Note: the PDK is modified. The flow below ran on IHP SG13G2 with a modified .lib file, in which the cells' delays, pin capacitances and power were randomly rescaled. The results are therefore not those of the original IHP SG13G2. The other PDK files (.lef, .gds, wire RC) are unchanged.

## src/rtl/debug_ctrl_pkg.sv

```systemverilog
// Shared run-control encodings: CPU FSM states and board key indices.
// Used by debug_step_ctrl, the CPU top and the display mux.
package debug_ctrl_pkg;

    typedef enum logic [1:0] {
        ST_HALT  = 2'd0,
        ST_RUN   = 2'd1,
        ST_BURST = 2'd2
    } state_e;

    localparam int unsigned KEY_RUN   = 0;
    localparam int unsigned KEY_STEP  = 1;
    localparam int unsigned KEY_BURST = 2;
    localparam int unsigned KEY_PAGE  = 3;
    localparam int unsigned KEY_W     = 4;

endpackage

```

## src/rtl/cpu_tick_gen.sv

```systemverilog
// Clock divider for the CPU enable: tick_c fires on the last count of each
// RUN_DIV-cycle period while enabled; clr restarts the period at zero.
module cpu_tick_gen #(
    parameter int unsigned RUN_DIV = 4
) (
    input  logic clk,
    input  logic rst,
    input  logic clr,
    input  logic en,
    output logic tick_c
);

    localparam int unsigned DIV_W = (RUN_DIV > 1) ? $clog2(RUN_DIV) : 1;
    localparam logic [DIV_W-1:0] DIV_MAX = DIV_W'(RUN_DIV - 1);

    logic [DIV_W-1:0] div_q;
    logic [DIV_W-1:0] div_d;

    assign tick_c = en && (div_q == DIV_MAX);

    always_comb begin
        div_d = div_q;
        if (clr) begin
            div_d = '0;
        end else if (en) begin
            div_d = tick_c ? '0 : div_q + DIV_W'(1);
        end
    end

    always_ff @(posedge clk) begin
        if (rst) begin
            div_q <= '0;
        end else begin
            div_q <= div_d;
        end
    end

endmodule

```

## src/rtl/debug_step_ctrl.sv

```systemverilog
// Debug run-control: HALT / RUN / BURST scheduling of the CPU clock-enable,
// key arbitration and display page cycling. DEBUG_STEP_BREAK_EN adds breakpoint halt.
module debug_step_ctrl
    import debug_ctrl_pkg::*;
#(
    parameter int unsigned RUN_DIV = 4,
    parameter int unsigned STEP_N  = 8,
    parameter int unsigned PAGES   = 4
) (
    input  logic                                         clk,
    input  logic                                         rst,
    input  logic [KEY_W-1:0]                             key_pulse,
`ifdef DEBUG_STEP_BREAK_EN
    input  logic                                         bp_hit,
    output logic                                         bp_flag,
`endif
    output logic                                         cpu_en,
    output logic                                         running,
    output logic [1:0]                                   state_o,
    output logic [$clog2(STEP_N+1)-1:0]                  steps_left,
    output logic [((PAGES > 1) ? $clog2(PAGES) : 1)-1:0] page
);

    localparam int unsigned SL_W = $clog2(STEP_N + 1);
    localparam int unsigned PG_W = (PAGES > 1) ? $clog2(PAGES) : 1;

    state_e            state_q,   state_d;
    logic              cpu_en_q,  cpu_en_d;
    logic              running_q, running_d;
    logic [SL_W-1:0]   steps_q,   steps_d;
    logic [PG_W-1:0]   page_q,    page_d;
    logic              tick_c;
    logic              stop_c;

    cpu_tick_gen #(
        .RUN_DIV (RUN_DIV)
    ) u_tick (
        .clk    (clk),
        .rst    (rst),
        .clr    (state_q == ST_HALT),
        .en     (state_q != ST_HALT),
        .tick_c (tick_c)
    );

`ifdef DEBUG_STEP_BREAK_EN
    logic bp_flag_q, bp_flag_d;
    assign stop_c  = key_pulse[KEY_RUN] || bp_hit;
    assign bp_flag = bp_flag_q;
`else
    assign stop_c  = key_pulse[KEY_RUN];
`endif

    // Mode sequencing; a stop request always beats a coincident tick.
    always_comb begin
        state_d  = state_q;
        cpu_en_d = 1'b0;
        steps_d  = steps_q;
        page_d   = page_q;
`ifdef DEBUG_STEP_BREAK_EN
        bp_flag_d = bp_flag_q;
`endif
        if (key_pulse[KEY_PAGE]) begin
            page_d = (page_q == PG_W'(PAGES - 1)) ? '0 : page_q + PG_W'(1);
        end

        case (state_q)
            ST_HALT: begin
                steps_d = '0;
                if (key_pulse[KEY_RUN]) begin
                    state_d = ST_RUN;
`ifdef DEBUG_STEP_BREAK_EN
                    bp_flag_d = 1'b0;
`endif
                end else if (key_pulse[KEY_BURST]) begin
                    state_d = ST_BURST;
                    steps_d = SL_W'(STEP_N);
`ifdef DEBUG_STEP_BREAK_EN
                    bp_flag_d = 1'b0;
`endif
                end else if (key_pulse[KEY_STEP]) begin
                    cpu_en_d = 1'b1;
                end
            end
            ST_RUN: begin
                if (stop_c) begin
                    state_d = ST_HALT;
                end else begin
                    cpu_en_d = tick_c;
                end
            end
            ST_BURST: begin
                if (stop_c) begin
                    state_d = ST_HALT;
                    steps_d = '0;
                end else if (tick_c) begin
                    cpu_en_d = 1'b1;
                    if (steps_q <= SL_W'(1)) begin
                        state_d = ST_HALT;
                        steps_d = '0;
                    end else begin
                        steps_d = steps_q - SL_W'(1);
                    end
                end
            end
            default: begin
                state_d = ST_HALT;
                steps_d = '0;
            end
        endcase

`ifdef DEBUG_STEP_BREAK_EN
        if ((state_q != ST_HALT) && bp_hit) begin
            bp_flag_d = 1'b1;
        end
`endif
        running_d = (state_d != ST_HALT);
    end

    always_ff @(posedge clk) begin
        if (rst) begin
            state_q   <= ST_HALT;
            cpu_en_q  <= 1'b0;
            running_q <= 1'b0;
            steps_q   <= '0;
            page_q    <= '0;
`ifdef DEBUG_STEP_BREAK_EN
            bp_flag_q <= 1'b0;
`endif
        end else begin
            state_q   <= state_d;
            cpu_en_q  <= cpu_en_d;
            running_q <= running_d;
            steps_q   <= steps_d;
            page_q    <= page_d;
`ifdef DEBUG_STEP_BREAK_EN
            bp_flag_q <= bp_flag_d;
`endif
        end
    end

    assign cpu_en     = cpu_en_q;
    assign running    = running_q;
    assign state_o    = state_q;
    assign steps_left = steps_q;
    assign page       = page_q;

endmodule

```

## config.mk

```make
export PLATFORM = ihp-sg13g2
export DESIGN_NAME = debug_step_ctrl
export DESIGN_NICKNAME = d
export VERILOG_FILES = /design/src/rtl/debug_ctrl_pkg.sv /design/src/rtl/cpu_tick_gen.sv /design/src/rtl/debug_step_ctrl.sv
export SDC_FILE = /design/constraint.sdc
export NUM_CORES = 1
export LEC_CHECK = 0
export BUFFER_PORTS_ARGS = -buffer_cell sg13g2_buf_2
export CAP_MARGIN = 20
export CORE_AREA = 22 22 85 88
export CTS_BUF_LIST = sg13g2_buf_4
export DETAILED_ROUTE_END_ITERATION = 6
export DIE_AREA = 0 0 107 110
export GPL_TIMING_DRIVEN = 0
export LIB_FILES = /design/modified/sg13g2_stdcell_typ_1p20V_25C.lib
export MAX_ROUTING_LAYER = Metal4
export SLEW_MARGIN = 10
export SYNTH_ARGS = -nofsm -noshare
export SYNTH_HDL_FRONTEND = slang
export SYNTH_SLANG_ARGS = --single-unit
```

## constraint.sdc

```tcl
create_clock -name clk -period 3 [get_ports clk]
set_input_delay 0.6 -clock clk [delete_from_list [all_inputs] [get_ports clk]]
set_output_delay 0.6 -clock clk [all_outputs]
set_load 0.02 [all_outputs]
```

## ihp-sg13g2_excerpts/config.mk

```make
# Some lines of ihp-sg13g2/config.mk
# The design's config.mk overrides what is set with ?=.
export DONT_USE_CELLS += \
sg13g2_lgcp_1 \
sg13g2_sighold \
sg13g2_slgcp_1 \
sg13g2_dfrbp_2
export MIN_ROUTING_LAYER    ?= Metal2
export MAX_ROUTING_LAYER    ?= Metal5
```

## ihp-sg13g2_excerpts/tech.lef

```lef
# Some lines of ihp-sg13g2/lef/sg13g2_tech.lef
LAYER Metal2
  TYPE ROUTING ;
  DIRECTION VERTICAL ;
  PITCH 0.48 ;
  WIDTH 0.20 ;
END Metal2
LAYER Metal3
  TYPE ROUTING ;
  DIRECTION HORIZONTAL ;
  PITCH 0.42 ;
  WIDTH 0.20 ;
END Metal3
LAYER Metal4
  TYPE ROUTING ;
  DIRECTION VERTICAL ;
  PITCH 0.48 ;
  WIDTH 0.20 ;
END Metal4
LAYER Metal5
  TYPE ROUTING ;
  DIRECTION HORIZONTAL ;
  PITCH 0.42 ;
  WIDTH 0.20 ;
END Metal5
# Some lines of ihp-sg13g2/lef/sg13g2_stdcell.lef
SITE CoreSite
  CLASS CORE ;
  SIZE 0.48 BY 3.78 ;
END CoreSite
```

## ihp-sg13g2_excerpts/setRC.tcl

```tcl
# Some lines of ihp-sg13g2/setRC.tcl
# kohm/um and pF/um, for estimates until the routed wires are extracted.
set_layer_rc -layer Metal2 -resistance 2.53519E-03 -capacitance 1.69121E-04
set_layer_rc -layer Metal3 -resistance 1.54329E-03 -capacitance 1.82832E-04
set_layer_rc -layer Metal4 -resistance 6.31424E-04 -capacitance 1.66454E-04
set_layer_rc -layer Metal5 -resistance 6.84051E-04 -capacitance 8.57431E-05
set_wire_rc -signal -resistance 2.07259E-03 -capacitance 1.73072E-04
set_wire_rc -clock -resistance 2.48603E-03 -capacitance 1.44812E-04
```

## ihp-sg13g2_excerpts/modified/cells.lib

```liberty
/* modified .lib: these are not the original PDK's values */
/* An excerpt, not the whole library; the values are the modified ones that the flow read. Cells:
   for some kinds of gate, the type with the most total area after synthesis of the first run. Some
   cells of the worst setup path after synthesis of the first run are included. Delay tables are
   given for some arcs of that path, cut to the rows and columns near its slews and loads. Where
   several tables fit an arc's edges, the slowest sets its delay; tables that set no delay on this
   path are left out. Further tables are examples, with their first few index points only.
   Everything else is left out. */
/* /design/modified/sg13g2_stdcell_typ_1p20V_25C.lib (modified) */
library (sg13g2_stdcell_typ_1p20V_25C) {
  delay_model : table_lookup;
  capacitive_load_unit (1,pf);
  leakage_power_unit : "1pW";
  time_unit : "1ns";
  voltage_unit : "1V";
  input_threshold_pct_fall : 50;
  input_threshold_pct_rise : 50;
  nom_voltage : 1.2;
  output_threshold_pct_fall : 50;
  output_threshold_pct_rise : 50;
  slew_lower_threshold_pct_fall : 20;
  slew_lower_threshold_pct_rise : 20;
  slew_upper_threshold_pct_fall : 80;
  slew_upper_threshold_pct_rise : 80;
  power_lut_template (POWER_7x7ds1) {
    variable_1 : input_transition_time;
    variable_2 : total_output_net_capacitance;
  }
  lu_table_template (TIMING_DELAY_7x7ds1) {
    variable_1 : input_net_transition;
    variable_2 : total_output_net_capacitance;
  }
  power_lut_template (passive_POWER_7x1ds1) {
    variable_1 : input_transition_time;
  }
  cell (sg13g2_a21o_1) {
    area : 12.7008;
    pin (X) {
      direction : "output";
      function : "((A1*A2)+B1)";
      timing () {
        related_pin : "A2";
        timing_sense : positive_unate;
        timing_type : combinational;
        when : "!B1";
        cell_rise (TIMING_DELAY_7x7ds1) {
          index_1 ("0.0186, 0.0966, 0.174");
          index_2 ("0.001, 0.0234, 0.039");
          values ( \
            "0.103323, 0.189439, 0.243003", \
            "0.143851, 0.230485, 0.284045", \
            "0.173449, 0.261418, 0.315067" \
          );
        }
      }
    }
    pin (A1) {
      direction : "input";
      capacitance : 0.00350568;
    }
    pin (A2) {
      direction : "input";
      capacitance : 0.00362147;
    }
    pin (B1) {
      direction : "input";
      capacitance : 0.0033948;
    }
  }
  cell (sg13g2_a21oi_1) {
    area : 9.072;
    cell_leakage_power : 85.8578;
    pin (Y) {
      direction : "output";
      function : "!((A1*A2)+B1)";
    }
    pin (A1) {
      direction : "input";
      capacitance : 0.00388796;
    }
    pin (A2) {
      direction : "input";
      capacitance : 0.00393384;
    }
    pin (B1) {
      direction : "input";
      capacitance : 0.00371299;
    }
  }
  cell (sg13g2_a22oi_1) {
    area : 10.8486;
    pin (Y) {
      direction : "output";
      function : "!((A1*A2)+(B1*B2))";
      timing () {
        related_pin : "B2";
        timing_sense : negative_unate;
        timing_type : combinational;
        when : "(A1 * !A2)";
        cell_fall (TIMING_DELAY_7x7ds1) {
          index_1 ("0.0966, 0.174, 0.3294");
          index_2 ("0.001, 0.0234, 0.039");
          values ( \
            "0.0730174, 0.207911, 0.286871", \
            "0.0904981, 0.251963, 0.335923", \
            "0.11417, 0.320925, 0.419055" \
          );
        }
      }
    }
    pin (A1) {
      direction : "input";
      capacitance : 0.00400366;
    }
    pin (A2) {
      direction : "input";
      capacitance : 0.00399344;
    }
    pin (B1) {
      direction : "input";
      capacitance : 0.00391885;
    }
    pin (B2) {
      direction : "input";
      capacitance : 0.00388985;
    }
  }
  cell (sg13g2_and2_1) {
    area : 9.072;
    cell_leakage_power : 99.0792;
    pin (X) {
      direction : "output";
      function : "(A*B)";
      timing () {
        related_pin : "A";
        timing_sense : positive_unate;
        timing_type : combinational;
        cell_rise (TIMING_DELAY_7x7ds1) {
          index_1 ("0.0186, 0.0966");
          index_2 ("0.001, 0.0234, 0.039");
          values ( \
            "0.0828719, 0.168853, 0.223481", \
            "0.123109, 0.210306, 0.26484" \
          );
        }
      }
    }
    pin (A) {
      direction : "input";
      capacitance : 0.0021866;
    }
    pin (B) {
      direction : "input";
      capacitance : 0.00218106;
    }
  }
  cell (sg13g2_dfrbpq_1) {
    area : 48.9888;
    cell_leakage_power : 301.204;
    pin (Q) {
      direction : "output";
      function : "IQ";
      timing () {
        related_pin : "CLK";
        timing_sense : non_unate;
        timing_type : rising_edge;
        cell_rise (TIMING_DELAY_7x7ds1) {
          index_1 ("0.0186, 0.0966, 0.174");
          index_2 ("0.001, 0.0234, 0.039");
          values ( \
            "0.173506, 0.245927, 0.294008", \
            "0.21521, 0.288269, 0.336479", \
            "0.243703, 0.316628, 0.364825" \
          );
        }
      }
    }
    pin (CLK) {
      direction : "input";
      capacitance : 0.00315744;
      internal_power () {
        rise_power (passive_POWER_7x1ds1) {
          index_1 ("0.0186, 0.0966, 0.174");
          values ( \
            "0.0111573, 0.0107671, 0.0107938" \
          );
        }
      }
    }
    pin (D) {
      direction : "input";
      capacitance : 0.00161837;
    }
    pin (RESET_B) {
      direction : "input";
      capacitance : 0.00579879;
    }
    ff (IQ,IQN) {
      clear : "RESET_B'";
      clocked_on : "CLK";
      next_state : "D";
    }
  }
  cell (sg13g2_inv_1) {
    area : 5.4432;
    cell_leakage_power : 43.4722;
    pin (Y) {
      direction : "output";
      function : "!(A)";
      timing () {
        related_pin : "A";
        timing_sense : negative_unate;
        timing_type : combinational;
        cell_rise (TIMING_DELAY_7x7ds1) {
          index_1 ("0.0186, 0.0966, 0.174");
          index_2 ("0.001, 0.0234");
          values ( \
            "0.0255002, 0.105272", \
            "0.0493934, 0.15795", \
            "0.0613295, 0.199677" \
          );
        }
      }
    }
    pin (A) {
      direction : "input";
      capacitance : 0.0025807;
    }
  }
  cell (sg13g2_mux2_1) {
    area : 18.144;
    cell_leakage_power : 201.998;
    pin (X) {
      direction : "output";
      function : "(!S*A0)+(S*A1)";
      timing () {
        related_pin : "A0";
        timing_sense : positive_unate;
        timing_type : combinational;
        cell_rise (TIMING_DELAY_7x7ds1) {
          index_1 ("0.0186, 0.0966");
          index_2 ("0.001, 0.0234");
          values ( \
            "0.104202, 0.197346", \
            "0.151042, 0.244625" \
          );
        }
      }
    }
    pin (A0) {
      direction : "input";
      capacitance : 0.0035591;
    }
    pin (A1) {
      direction : "input";
      capacitance : 0.0036923;
    }
    pin (S) {
      direction : "input";
      capacitance : 0.0064644;
    }
  }
  cell (sg13g2_nand2b_1) {
    area : 9.072;
    cell_leakage_power : 84.8879;
    pin (Y) {
      direction : "output";
      function : "!(!A_N*B)";
      timing () {
        related_pin : "A_N";
        timing_sense : positive_unate;
        timing_type : combinational;
        cell_rise (TIMING_DELAY_7x7ds1) {
          index_1 ("0.0186, 0.0966");
          index_2 ("0.001, 0.0234, 0.039");
          values ( \
            "0.0557362, 0.125792, 0.17236", \
            "0.091422, 0.162089, 0.208857" \
          );
        }
      }
    }
    pin (A_N) {
      direction : "input";
      capacitance : 0.00251124;
    }
    pin (B) {
      direction : "input";
      capacitance : 0.00338841;
    }
  }
  cell (sg13g2_nor2_1) {
    area : 7.2576;
    cell_leakage_power : 84.582;
    pin (Y) {
      direction : "output";
      function : "!(A+B)";
      timing () {
        related_pin : "A";
        timing_sense : negative_unate;
        timing_type : combinational;
        cell_rise (TIMING_DELAY_7x7ds1) {
          index_1 ("0.0186, 0.0966, 0.174, 0.3294");
          index_2 ("0.001, 0.0234, 0.039");
          values ( \
            "0.0436258, 0.179834, 0.273204", \
            "0.068235, 0.212202, 0.305886", \
            "0.0816067, 0.240444, 0.335323", \
            "0.097973, 0.290123, 0.391675" \
          );
        }
      }
      internal_power () {
        related_pin : "B";
        rise_power (POWER_7x7ds1) {
          index_1 ("0.0186, 0.0966, 0.174");
          index_2 ("0.001, 0.0234, 0.039");
          values ( \
            "0.00188939, 0.00224278, 0.0022449", \
            "0.00181883, 0.00202853, 0.00205858", \
            "0.00194916, 0.00200982, 0.00202593" \
          );
        }
      }
    }
    pin (A) {
      direction : "input";
      capacitance : 0.00374004;
    }
    pin (B) {
      direction : "input";
      capacitance : 0.00359044;
    }
  }
  cell (sg13g2_o21ai_1) {
    area : 9.072;
    cell_leakage_power : 144.37;
    pin (Y) {
      direction : "output";
      function : "!((A1+A2)*B1)";
      timing () {
        related_pin : "A1";
        timing_sense : negative_unate;
        timing_type : combinational;
        cell_rise (TIMING_DELAY_7x7ds1) {
          index_1 ("0.0186, 0.0966");
          index_2 ("0.001, 0.0234");
          values ( \
            "0.0721888, 0.241517", \
            "0.102976, 0.276515" \
          );
        }
      }
      internal_power () {
        related_pin : "B1";
        rise_power (POWER_7x7ds1) {
          index_1 ("0.0186, 0.0966");
          index_2 ("0.001, 0.0234, 0.039");
          values ( \
            "0.00163983, 0.00213711, 0.00212973", \
            "0.00149133, 0.00190857, 0.0019463" \
          );
        }
      }
    }
    pin (A1) {
      direction : "input";
      capacitance : 0.00350641;
    }
    pin (A2) {
      direction : "input";
      capacitance : 0.00347422;
    }
    pin (B1) {
      direction : "input";
      capacitance : 0.00333802;
    }
  }
  cell (sg13g2_or4_1) {
    area : 14.5152;
    cell_leakage_power : 80.6709;
    pin (X) {
      direction : "output";
      function : "(A+B+C+D)";
      timing () {
        related_pin : "A";
        timing_sense : positive_unate;
        timing_type : combinational;
        cell_rise (TIMING_DELAY_7x7ds1) {
          index_1 ("0.0186, 0.0966");
          index_2 ("0.001, 0.0234");
          values ( \
            "0.105378, 0.214018", \
            "0.172583, 0.280984" \
          );
        }
      }
    }
    pin (A) {
      direction : "input";
      capacitance : 0.00279488;
    }
    pin (B) {
      direction : "input";
      capacitance : 0.00269692;
    }
    pin (C) {
      direction : "input";
      capacitance : 0.00266154;
    }
    pin (D) {
      direction : "input";
      capacitance : 0.00257287;
    }
  }
  cell (sg13g2_tiehi) {
    area : 7.2576;
    cell_leakage_power : 66.776;
    pin (L_HI) {
      direction : "output";
      function : "1";
    }
  }
  cell (sg13g2_xnor2_1) {
    area : 14.5152;
    cell_leakage_power : 159.709;
    pin (Y) {
      direction : "output";
      function : "!(A^B)";
      timing () {
        related_pin : "A";
        timing_sense : non_unate;
        timing_type : combinational;
        cell_rise (TIMING_DELAY_7x7ds1) {
          index_1 ("0.0186, 0.0966");
          index_2 ("0.001, 0.0234");
          values ( \
            "0.084314, 0.288943", \
            "0.127004, 0.338804" \
          );
        }
      }
    }
    pin (A) {
      direction : "input";
      capacitance : 0.00618397;
    }
    pin (B) {
      direction : "input";
      capacitance : 0.00559714;
    }
  }
}
```

# results with the modified .lib
Word-level counts from Yosys, hierarchy flattened
Cells that the tools add are included.

word-level totals
  register bits = 12
  output and inout port bits = 10
  word-level logic and storage cells = 44
  input bits = 6

operators by class
  equality and inequality tests = 5
  add/subtract/negate cells = 3
  order comparisons = 1
  reductions and logical operators = 6
  bitwise operators = 1
  mux-type cells = 22

operator list
  kind                                                  number
  two-way mux 4 bit                                     5
  two-way mux 2 bit                                     8
  one-hot mux 4 bit (3 select lines)                    1
  equality test 2 bit (second input constant)           3
  two-way mux 1 bit                                     6
  one-hot mux 2 bit (3 select lines)                    1
  adder 2 x 1 -> 2 bit (second input constant)          2
  <= comparator 4 x 1 -> 1 bit (second input constant)  1
  nonzero test 2 bit                                    2
  subtractor 4 x 1 -> 4 bit (second input constant)     1
  != test 3 bit (second input constant)                 1
  one-hot mux 1 bit (3 select lines)                    1
  equality test 2 x 1 -> 1 bit (second input constant)  1
  zero test 2 bit                                       1
  AND reduction 2 bit                                   1
  OR reduction 2 bit                                    1
  logical AND 1 bit                                     1
  NOT 1 bit                                             1

Depth between registers and ports, before layout
Gate-level depths: netlist of the first run.

  depth after elaboration = 6
  gate-level depth with buffers = 4
  depth with buffers taken out = 4

Cells and area by module
A second synthesis of the first run with hierarchy kept.

second synthesis, totals
  cell total of the unflattened synthesis = 63
  area total of the unflattened synthesis = 1,103.1 um2

modules (own cells, without submodules)
  module           area each (um2)  seq. area each (um2)  cells each  instances
  debug_step_ctrl  927.1            489.9                 54          1
  cpu_tick_gen     176.0            98.0                  9           1

Worst setup path before layout of the first run
Ideal clock, no wire load.

  path kind = input port to flip-flop
  start = input port key_pulse[0]
  end = register steps_q[1] (netlist: steps_left[1])
  stages on the path = 4
  data required time = 2.867 ns
  path buffers = 0
  slack = 1.759 ns
  data arrival time = 1.108 ns
  library setup time = 0.133 ns
  cells stage by stage = nor2_1 a22oi_1 nor2_1 a21o_1

between the ends
  word-level cells in the longest chain between the ends = 2
  elaborated cells between the ends (all ways) = 5
  those cells by class = 1 x eq/ne; 3 x mux; 1 x reduce/logical

ends and longest elaborated chain
  element                                                                           RTL line                RTL
  from (decl)                                                                       debug_step_ctrl.sv:12   input logic [KEY_W-1:0] key_pulse,
  two-way mux 4 bit, or another cell as far along                                   debug_step_ctrl.sv:92   if (stop_c) begin
  one-hot mux 4 bit (3 select lines) / AND reduction 2 bit (equally long branches)  -
  to (signal assigned)                                                              debug_step_ctrl.sv:133  steps_q <= steps_d;
  to (decl)                                                                         debug_step_ctrl.sv:30   logic [SL_W-1:0] steps_q, steps_d;

Parallel ways exist; a longest one is shown, timed or not.
A chain may end at the register's enable or synchronous reset.

The excerpt's cells in the synthesized netlist of the first run
cells by type
  cell type         number  total area (um2)
  dfrbpq_1          12      587.9
  o21ai_1           7       63.5
  nor2_1            7       50.8
  xnor2_1           3       43.5
  a21oi_1           2       18.1
  mux2_1            1       18.1
  nand2b_1          2       18.1
  or4_1             1       14.5
  a21o_1            1       12.7
  a22oi_1           1       10.8
  and2_1            1       9.1
  tiehi             1       7.3
  inv_1             1       5.4
  other types (11)  19      194.1
  total             59      1,054.1

Worst setup path after synthesis of the first run, arc by arc
Ideal clock, no wire load.

start of the path
  path kind = input port to flip-flop
  input arrival = 0.6000 ns

arc by arc
  cell type  arc      edges         input slew (ns)  fanout  load (pF)  cell delay (ns)  output arrival (ns)
  nor2_1     A -> Y   fall -> rise  0.0000           5       0.0167     0.1317           0.7317
  a22oi_1    B2 -> Y  rise -> fall  0.1582           3       0.0107     0.1544           0.8861
  nor2_1     A -> Y   fall -> rise  0.1334           1       0.0037     0.0926           0.9787
  a21o_1     A2 -> X  rise -> rise  0.0640           1       0.0016     0.1293           1.1080

at the end point
  data arrival time = 1.1080 ns
  data required time = 2.8673 ns
  slack = 1.7593 ns

# results with the modified .lib
==> flow_summary.json, run 1 <==
{
  "status": "finished clean",
  "cp_common_cell": "nor2_1",
  "die_width_um": 107,
  "yosys_register_bits": 12,
  "tightest_slew_ns": 0.228,
  "num_vias": 477,
  "fmax_mhz": 757,
  "power.density_mw_per_mm2": 265,
  "leakage_nw": 190,
  "final_cell_area_mm2": 0.00131,
  "crit_chain": "buf_2 -> nor2_1 -> a22oi_1 -> nor2_1 -> a21o_1",
  "nWellTaps": 0,
  "path_buf_inv": 1,
  "grt_start_max_net_pins": 9,
  "initial_core_util_pct": 26.1,
  "dieArea_mm2": 0.0118,
  "cts-root-buf": "buf_4",
  "synth_cell_types": 24,
  "grt_pass1_vias": 474,
  "vias_per_cell": 5.42,
  "yosys_warnings": 1,
  "ys_seq_area_share_pct": 55.8,
  "critical_path_class": "input pin to register",
  "syn2layout_area_growth_pct": 24.6,
  "clock_path_buffers": 2,
  "dr.pass1.iters": 4,
  "cts_tree": "built",
  "maxCapViolCount": 0,
  "die_h_um": 110,
  "routed_wl_um": 1880,
  "cp_max_fo": 8,
  "place_hpwl_um": 1500,
  "worst_clock_skew_ns": 0.000778,
  "postCtsSetupBuffers": 0,
  "rsz0062_at_grt": "no",
  "drive_above_1_share_pct": 22.7,
  "grt_pass1_wl_um": 2830,
  "period_share_pct": 44.0,
  "drv_fanout": 0,
  "critical_path.top_delay_family": "compound AO/OA/AOI/OAI gates",
  "finalSetupViolations": 0,
  "pin_count": 16,
  "ant_nets": 0,
  "coreArea_mm2": 0.00404,
  "endpoint_kind": "register",
  "nNetsFinal": 96,
  "drv_slew": 0,
  "finalSetupTns_ns": 0,
  "clk_latency_ns": 0.18,
  "cp_slowest_cell": "nor2_1",
  "clkTransAtPathRegs_ns": 0.04,
  "cts_buffers": 3,
  "cts.repair.resized": 0,
  "cts.sinks": 12,
  "post-route-drc-count": 0,
  "crit_required_ns": 3.05,
  "ir_worst_vdd_mv": 0.674,
  "hold_buffers": 0,
  "hold_class": "register to register",
  "avgSynthCellArea_um2": 17.9,
  "critical_path.max_stage_delay_ns": 0.21,
  "overflow": 0,
  "synth.cell_area_mm2": 0.00105,
  "gp_congestion": 0.584,
  "avgRoutedWirePerCell_um": 21.4,
  "placed_cell_area_mm2": 0.00127,
  "rows": 17,
  "finalCriticalPeriod_ns": 1.32,
  "start_kind": "input pin",
  "portBuffers": 15,
  "cp.arrival_ns": 1.37,
  "slew_headroom_pct": 90.9,
  "diodes": 0,
  "htree_levels": 1,
  "netlist_instances": 59,
  "antenna_found_initial": 0,
  "drt_iter0_drc": 16,
  "hold_viol": 0,
  "grt_util_all_layers_pct": 3.24
}
[layout make-up]
cell class / instances / area (um2)
inverters: 1 / 5.44
tie cells: 12 / 87.1
repair buffers: 15 / 136
fillers: 289 / 2730
multi-input cells: 45 / 454
clock buffers: 3 / 43.5
flip-flops and latches: 12 / 588
[through the flow]
step | total power, W | cells | hold slack, ns | setup slack, ns | utilization [%]
floorplan | 0.000260 | 70 | 0.312 | 1.76 | -
global placement | 0.000274 | 85 | 0.331 | 1.52 | 31.4
detailed placement | 0.000275 | 85 | 0.338 | 1.50 | 31.4
CTS | 0.000351 | 88 | 0.360 | 1.69 | 32.5
global route | 0.000359 | 88 | 0.383 | 1.64 | 32.5
finish | 0.000348 | 88 | 0.360 | 1.68 | 32.5
[final timing paths]
check | from | to | slack (ns) | cells after the start
hold / removal | u_tick.div_q[0] | u_tick.div_q[0] | 0.36 | 1
setup reg to reg | u_tick.div_q[0] | steps_left[2] | 1.80 | 4
setup / recovery | rst | steps_left[1] | 1.68 | 5
hold reg to reg | u_tick.div_q[0] | u_tick.div_q[0] | 0.36 | 1
[worst register-to-register path, stage by stage (launching register included)]
cell	delay [ns]
dfrbpq_1	0.25
nand2_2	0.14
or4_1	0.38
nor2_1	0.13
mux2_1	0.16
[sequential cells by signal, indices dropped and copies added (netlist names)]
signal,count
cpu_en,1
page,2
running,1
state_o,2
steps_left,4
u_tick.div_q,2
[where the power goes]
group / internal, W / switching, W
Sequential: 0.000229 / 0.00000511
Combinational: 0.0000163 / 0.0000217
Clock: 0.0000416 / 0.0000340
Total: 0.000287 / 0.0000608
[cell usage in the layout, fill, tap and decap left out]
cell      count
nor2_1        7
or3_1         1
nand2b_1      2
o21ai_1       7
nand3_1       2
nor2b_1       4
xnor2_1       3
xor2_1        1
a21o_1        1
dfrbpq_1     12
nand2_1       2
and2_1        1
a21oi_1       2
buf_4         3
a22oi_1       1
nor2b_2       1
a221oi_1      1
tiehi        12
nand2_2       1
nor3_1        4
nand3b_1      1
nand4_1       1
buf_2        15
mux2_1        1
inv_1         1
or4_1         1
[metal layers]
| metal | track usage (%) | wire [um] | part of all wire (%) |
|---|---|---|---|
| Metal3 | 3.57 | 837 | 44 |
| Metal5 | - | 0 | 0 |
| Metal4 | 0 | 54 | 2.9 |
| Metal2 | 6.05 | 992 | 53 |
[cells by family (layout without fill, tap and decap cells)]
group,Yosys count,in the layout,synth area share [%]
AOI/OAI and AO/OA,12,12,11.4
xor gates and xnor gates,4,4,5.51
buffers and inverters,1,19,0.516
DFF,12,12,55.8
muxes,1,1,1.72
other,1,12,0.688
and+or+nand+nor,28,28,24.4
[synthesized netlist by cell type (all sizes together)]
cell type,instances,share of area [%]
xor2,1,1.4
or3,1,1.2
nand3,2,1.7
and2,1,0.86
inv,1,0.52
a21oi,2,1.7
mux2,1,1.7
a21o,1,1.2
or4,1,1.4
nand3b,1,1.2
nand4,1,1.0
a22oi,1,1.0
nand2,3,2.4
nor2,7,4.8
xnor2,3,4.1
a221oi,1,1.4
dfrbpq,12,56
o21ai,7,6.0
tiehi,1,0.69
nor3,4,3.4
nor2b,5,4.6
nand2b,2,1.7
Power figures use the tool's default switching activity.
==> run 2, diff against run 1 <==
--- a/config.mk
+++ b/config.mk
@@ -5,6 +5,7 @@
 export SDC_FILE = /design/constraint.sdc
 export NUM_CORES = 1
 export LEC_CHECK = 0
+export ABC_AREA = 1
 export BUFFER_PORTS_ARGS = -buffer_cell sg13g2_buf_2
 export CAP_MARGIN = 20
 export CORE_AREA = 22 22 85 88
==> constraint.sdc (replaced) <==
create_clock -name clk -period 1.11 [get_ports clk]
set_input_delay 0.222 -clock clk [delete_from_list [all_inputs] [get_ports clk]]
set_output_delay 0.222 -clock clk [all_outputs]
set_load 0.02 [all_outputs]
# results with the modified .lib
==> flow_summary.json, run 2 <==
{
  "status": "finished clean",
  "syn2layout_area_growth_pct": 22.9,
  "worst_clock_skew_ns": 0.00168,
  "hold_viol": 0,
  "pin_count": 16,
  "hold_class": "input pin to register",
  "num_vias": 502,
  "endpoint_kind": "register",
  "critical_path.max_stage_delay_ns": 0.27,
  "maxCapViolCount": 0,
  "start_kind": "register",
  "leakage_nw": 186,
  "diodes": 0,
  "cts_buffers": 3,
  "synth.top_cells.by_area": "dfrbpq_1 52%, nand2_1 5.1%, nor2_1 5.1%",
  "crit_required_ns": 1.16,
  "nNetsFinal": 110,
  "rows": 17,
  "ant_nets": 0,
  "place_hpwl_um": 1540,
  "overflow": 0,
  "synth.cell_area_mm2": 0.00113,
  "die_h_um": 110,
  "htree_levels": 1,
  "slew_headroom_pct": 93.7,
  "rsz0062_at_grt": "no",
  "avgSynthCellArea_um2": 15.5,
  "final_common_cell": "buf_2",
  "ys_seq_area_share_pct": 51.9,
  "cts-root-buf": "buf_4",
  "cp_max_fo": 5,
  "synth_top_cell_by_area": "dfrbpq_1",
  "drv_slew": 0,
  "vias_per_cell": 4.92,
  "synth_flop_cell": "dfrbpq_1",
  "setup_ws_ns": 0.145,
  "grt_pass1_vias": 528,
  "critical_path_class": "register to register",
  "clock_path_buffers": 2,
  "hold_buffers": 0,
  "cp.arrival_ns": 1.02,
  "finalCriticalPeriod_ns": 0.965,
  "grt_util_all_layers_pct": 3.20,
  "cts_tree": "built",
  "nWellTaps": 0,
  "coreArea_mm2": 0.00404,
  "yosys_warnings": 1,
  "finalSetupViolations": 0,
  "portBuffers": 15,
  "critical_path.top_delay_family": "simple AND/OR/NAND/NOR gates",
  "dr.pass1.iters": 2,
  "synth.top_cell.area_share_pct": 51.9,
  "pre_cts_ws_ns": 0.155,
  "grt_start_max_net_pins": 9,
  "cp_slowest_cell": "dfrbpq_1",
  "tightest_slew_ns": 0.158,
  "grt_pass1_wl_um": 2970,
  "postCtsSetupBuffers": 0,
  "ir_worst_vdd_mv": 6.01,
  "final_cell_mix": "15 x buf_2, 12 x dfrbpq_1, 12 x tiehi, 8 x nand2_1, 8 x nor2_1",
  "dieArea_mm2": 0.0118,
  "synth_cell_types": 20,
  "yosysMostFrequentCell": "dfrbpq_1",
  "gp_congestion": 0.569,
  "cts.sinks": 12,
  "clk_latency_ns": 0.18,
  "fmax_mhz": 1040,
  "ys_top_cells_by_count": "12 x dfrbpq_1, 8 x nand2_1, 8 x nor2_1, 7 x inv_1, 6 x o21ai_1",
  "drt_iter0_drc": 29,
  "antenna_found_initial": 0,
  "period_share_pct": 86.9,
  "power.density_mw_per_mm2": 709,
  "routed_wl_um": 1870,
  "finalSetupTns_ns": 0,
  "post-route-drc-count": 0,
  "cts.repair.resized": 0,
  "path_buf_inv": 2,
  "yosys_register_bits": 12,
  "largest_reg_flops": 4,
  "clkTransAtPathRegs_ns": 0.05,
  "crit_chain": "inv_4 -> nor2_2 -> nand3_1 -> nand2_2 -> inv_2 -> a21oi_2 -> nor2_1",
  "drv_fanout": 0,
  "die_width_um": 107,
  "drive_above_1_share_pct": 33.3,
  "initial_core_util_pct": 28.0,
  "avgRoutedWirePerCell_um": 18.3,
  "netlist_instances": 73
}
## run 2: routing by layer
| metal | GRT usage, % | routed length [um] | share of wire, % | vias to the layer above |
|---|---|---|---|---|
| Metal4 | 0 | 23 | 1.2 | 0 |
| Metal1 | - | - | - | 286 |
| Metal2 | 6.21 | 1090 | 58 | 212 |
| Metal3 | 3.34 | 758 | 41 | 4 |
| Metal5 | - | 0 | 0 | - |
## run 2: final timing paths
kind,startpoint,to,slack [ns],depth (start not counted)
max,state_o[1],steps_left[2],0.15,7
min,rst,steps_left[1],0.20,2
max reg2reg,state_o[1],steps_left[2],0.15,7
min reg2reg,u_tick.div_q[0],u_tick.div_q[0],0.33,1
## run 2: report_power, final
part	internal (W)	switching [W]
sequential	0.000626	0.0000191
clock	0.000113	0.0000944
combinational	0.0000568	0.0000778
total	0.000795	0.000191
## run 2: metrics by stage
stage / std cells / hold WS (ns) / utilization [%] / total power [W] / instance area [um2]
floorplan: 84 / 0.286 / - / 0.000742 / 1210
global placement: 99 / 0.317 / 33.4 / 0.000786 / 1350
detailed placement: 99 / 0.321 / 33.4 / 0.000788 / 1350
CTS: 102 / 0.201 / 34.4 / 0.000999 / 1390
global route: 102 / 0.202 / 34.4 / 0.00103 / 1390
finish: 102 / 0.204 / 34.4 / 0.000987 / 1390
## run 2: kinds of logic (layout without fill, tap and decap cells)
family | count (synthesis) | after routing | share of synthesized area (%)
buf+inv | 10 | 28 | 5.61
flops | 12 | 12 | 51.9
other cells | 1 | 12 | 0.641
compound gates | 9 | 9 | 7.69
simple gates | 40 | 40 | 32.9
xor+xnor | 1 | 1 | 1.28
## run 2: cell type report
type,instances,area (um2)
multi-input cells,50,474
fillers,282,2650
tie cells,12,87.1
repair buffers,15,136
inverters,10,63.5
clock buffers,3,43.5
flip-flops and latches,12,588
==> run 3, diff against run 2 <==
--- a/config.mk
+++ b/config.mk
@@ -7,9 +7,8 @@
 export LEC_CHECK = 0
 export ABC_AREA = 1
 export BUFFER_PORTS_ARGS = -buffer_cell sg13g2_buf_2
-export CAP_MARGIN = 20
+export CAP_MARGIN = 5
 export CORE_AREA = 22 22 85 88
-export CTS_BUF_LIST = sg13g2_buf_4
 export DETAILED_ROUTE_END_ITERATION = 6
 export DIE_AREA = 0 0 107 110
 export GPL_TIMING_DRIVEN = 0
@@ -19,3 +18,4 @@
 export SYNTH_ARGS = -nofsm -noshare
 export SYNTH_HDL_FRONTEND = slang
 export SYNTH_SLANG_ARGS = --single-unit
+export TNS_END_PERCENT = 1
# results with the modified .lib
==> flow_summary.json, run 3 (synthesis results as in run 2) <==
{
  "postCtsSetupBuffers": 0,
  "final_cell_mix": "18 x buf_2, 12 x dfrbpq_1, 12 x tiehi, 8 x nand2_1, 8 x nor2_1",
  "die_h_um": 110,
  "period_share_pct": 87.8,
  "pwr-share-clk_pct": 16.4,
  "syn2layout_area_growth_pct": 21.5,
  "crit_required_ns": 1.17,
  "finalSetupViolations": 0,
  "intPower_w": 0.000740,
  "cts.repair.resized": 0,
  "hold_class": "input pin to register",
  "leakage_nw": 187,
  "dieArea_mm2": 0.0118,
  "slew_headroom_pct": 93.5,
  "antenna_found_initial": 0,
  "num_vias": 498,
  "worst_clock_skew_ns": 0.000166,
  "cp.arrival_ns": 1.03,
  "portBuffers": 15,
  "switching_share_pct": 20.2,
  "nWellTaps": 0,
  "grt_start_max_net_pins": 9,
  "routed_wl_um": 1870,
  "fmax_mhz": 1030,
  "diodes": 0,
  "status": "finished clean",
  "start_kind": "register",
  "post-route-drc-count": 0,
  "cp_max_fo": 5,
  "grt_pass1_vias": 528,
  "power.density_mw_per_mm2": 674,
  "htree_levels": 1,
  "hold_viol": 0,
  "final_common_cell": "buf_2",
  "tightest_slew_ns": 0.162,
  "overflow": 0,
  "die_width_um": 107,
  "endpoint_kind": "register",
  "largest_reg_flops": 4,
  "hold_buffers": 0,
  "rsz0062_at_grt": "no",
  "multiInputGateArea_um2": 474,
  "cts-root-buf": "buf_2",
  "grt_util_all_layers_pct": 3.22,
  "nNetsFinal": 110,
  "route.metal4.wl_um": 29,
  "finalSetupTns_ns": 0,
  "gp_congestion": 0.569,
  "finalCriticalPeriod_ns": 0.974,
  "wl_metal2_um": 1090,
  "grt_pass1_wl_um": 2970,
  "place_hpwl_um": 1540,
  "route.metal3.wl_um": 753,
  "drv_slew": 0,
  "seqPwrFrac_pct": 69.1,
  "vias_per_cell": 4.88,
  "cts_tree": "built",
  "ir_worst_vdd_mv": 4.28,
  "maxCapViolCount": 0,
  "clk_latency_ns": 0.17,
  "drive_above_1_share_pct": 33.3,
  "drv_fanout": 0,
  "pin_count": 16,
  "p_total_w": 0.000927,
  "cts_buffers": 3,
  "ant_nets": 0,
  "avgRoutedWirePerCell_um": 18.3,
  "dr.pass1.iters": 2,
  "clock_path_buffers": 2,
  "coreArea_mm2": 0.00404,
  "seq_area_um2": 588,
  "rows": 17,
  "initial_core_util_pct": 28.0,
  "fillers": 284,
  "cts.sinks": 12,
  "drt_iter0_drc": 24,
  "pwr-share-comb_pct": 14.5,
  "critical_path_class": "register to register",
  "switchingPower_w": 0.000187,
  "clkTransAtPathRegs_ns": 0.07
}
[run 3: power by group through the flow]
stage | logic, W | registers (W) | clock network [W]
6_report | 0.000134 | 0.000641 | 0.000152
2_1_floorplan | 0.0000783 | 0.000664 | 0
4_1_cts | 0.000136 | 0.000639 | 0.000164
3_3_place_gp | 0.000134 | 0.000652 | 0
5_1_grt | 0.000149 | 0.000641 | 0.000178
3_5_place_dp | 0.000136 | 0.000652 | 0
[run 3: layout make-up]
cell class / count / area share, %
clock buffers: 3 / 1.98
multi-input cells: 50 / 34.4
flip-flops and latches: 12 / 42.7
tie cells: 12 / 6.33
repair buffers: 15 / 9.89
inverters: 10 / 4.62
[run 3: through the flow]
| stage | utilization, % | instance area, um2 | setup WS [ns] | std cells | hold slack (ns) |
|---|---|---|---|---|---|
| 3_5_place_dp | 33.4 | 1350 | 0.155 | 99 | 0.321 |
| 4_1_cts | 34.0 | 1380 | 0.126 | 102 | 0.194 |
| 5_1_grt | 34.0 | 1380 | 0.0527 | 102 | 0.186 |
| 3_3_place_gp | 33.4 | 1350 | 0.180 | 99 | 0.317 |
| 6_report | 34.0 | 1380 | 0.136 | 102 | 0.201 |
| 2_1_floorplan | - | 1210 | 0.170 | 84 | 0.286 |
[run 3: worst paths after layout]
check        depth (start not counted)         endpoint  slack, ns       startpoint
min reg2reg                          1  u_tick.div_q[0]       0.34  u_tick.div_q[0]
max reg2reg                          7    steps_left[2]       0.14       state_o[1]
min                                  2    steps_left[1]       0.20              rst
max                                  7    steps_left[2]       0.14       state_o[1]
[run 3: worst max-delay path, cell delays in order (launching register included)]
cell and delay [ns]:
dfrbpq_1 0.29, inv_4 0.07, nor2_2 0.05, nand3_1 0.12
nand2_2 0.11, inv_2 0.08, a21oi_2 0.08, nor2_1 0.05
[run 3: per-layer routing]
layer,vias to the layer above,global-route usage [%],share of wire (%)
Metal5,-,-,0
Metal4,0,0,1.6
Metal3,6,3.34,40
Metal2,207,6.29,58
Metal1,285,-,-
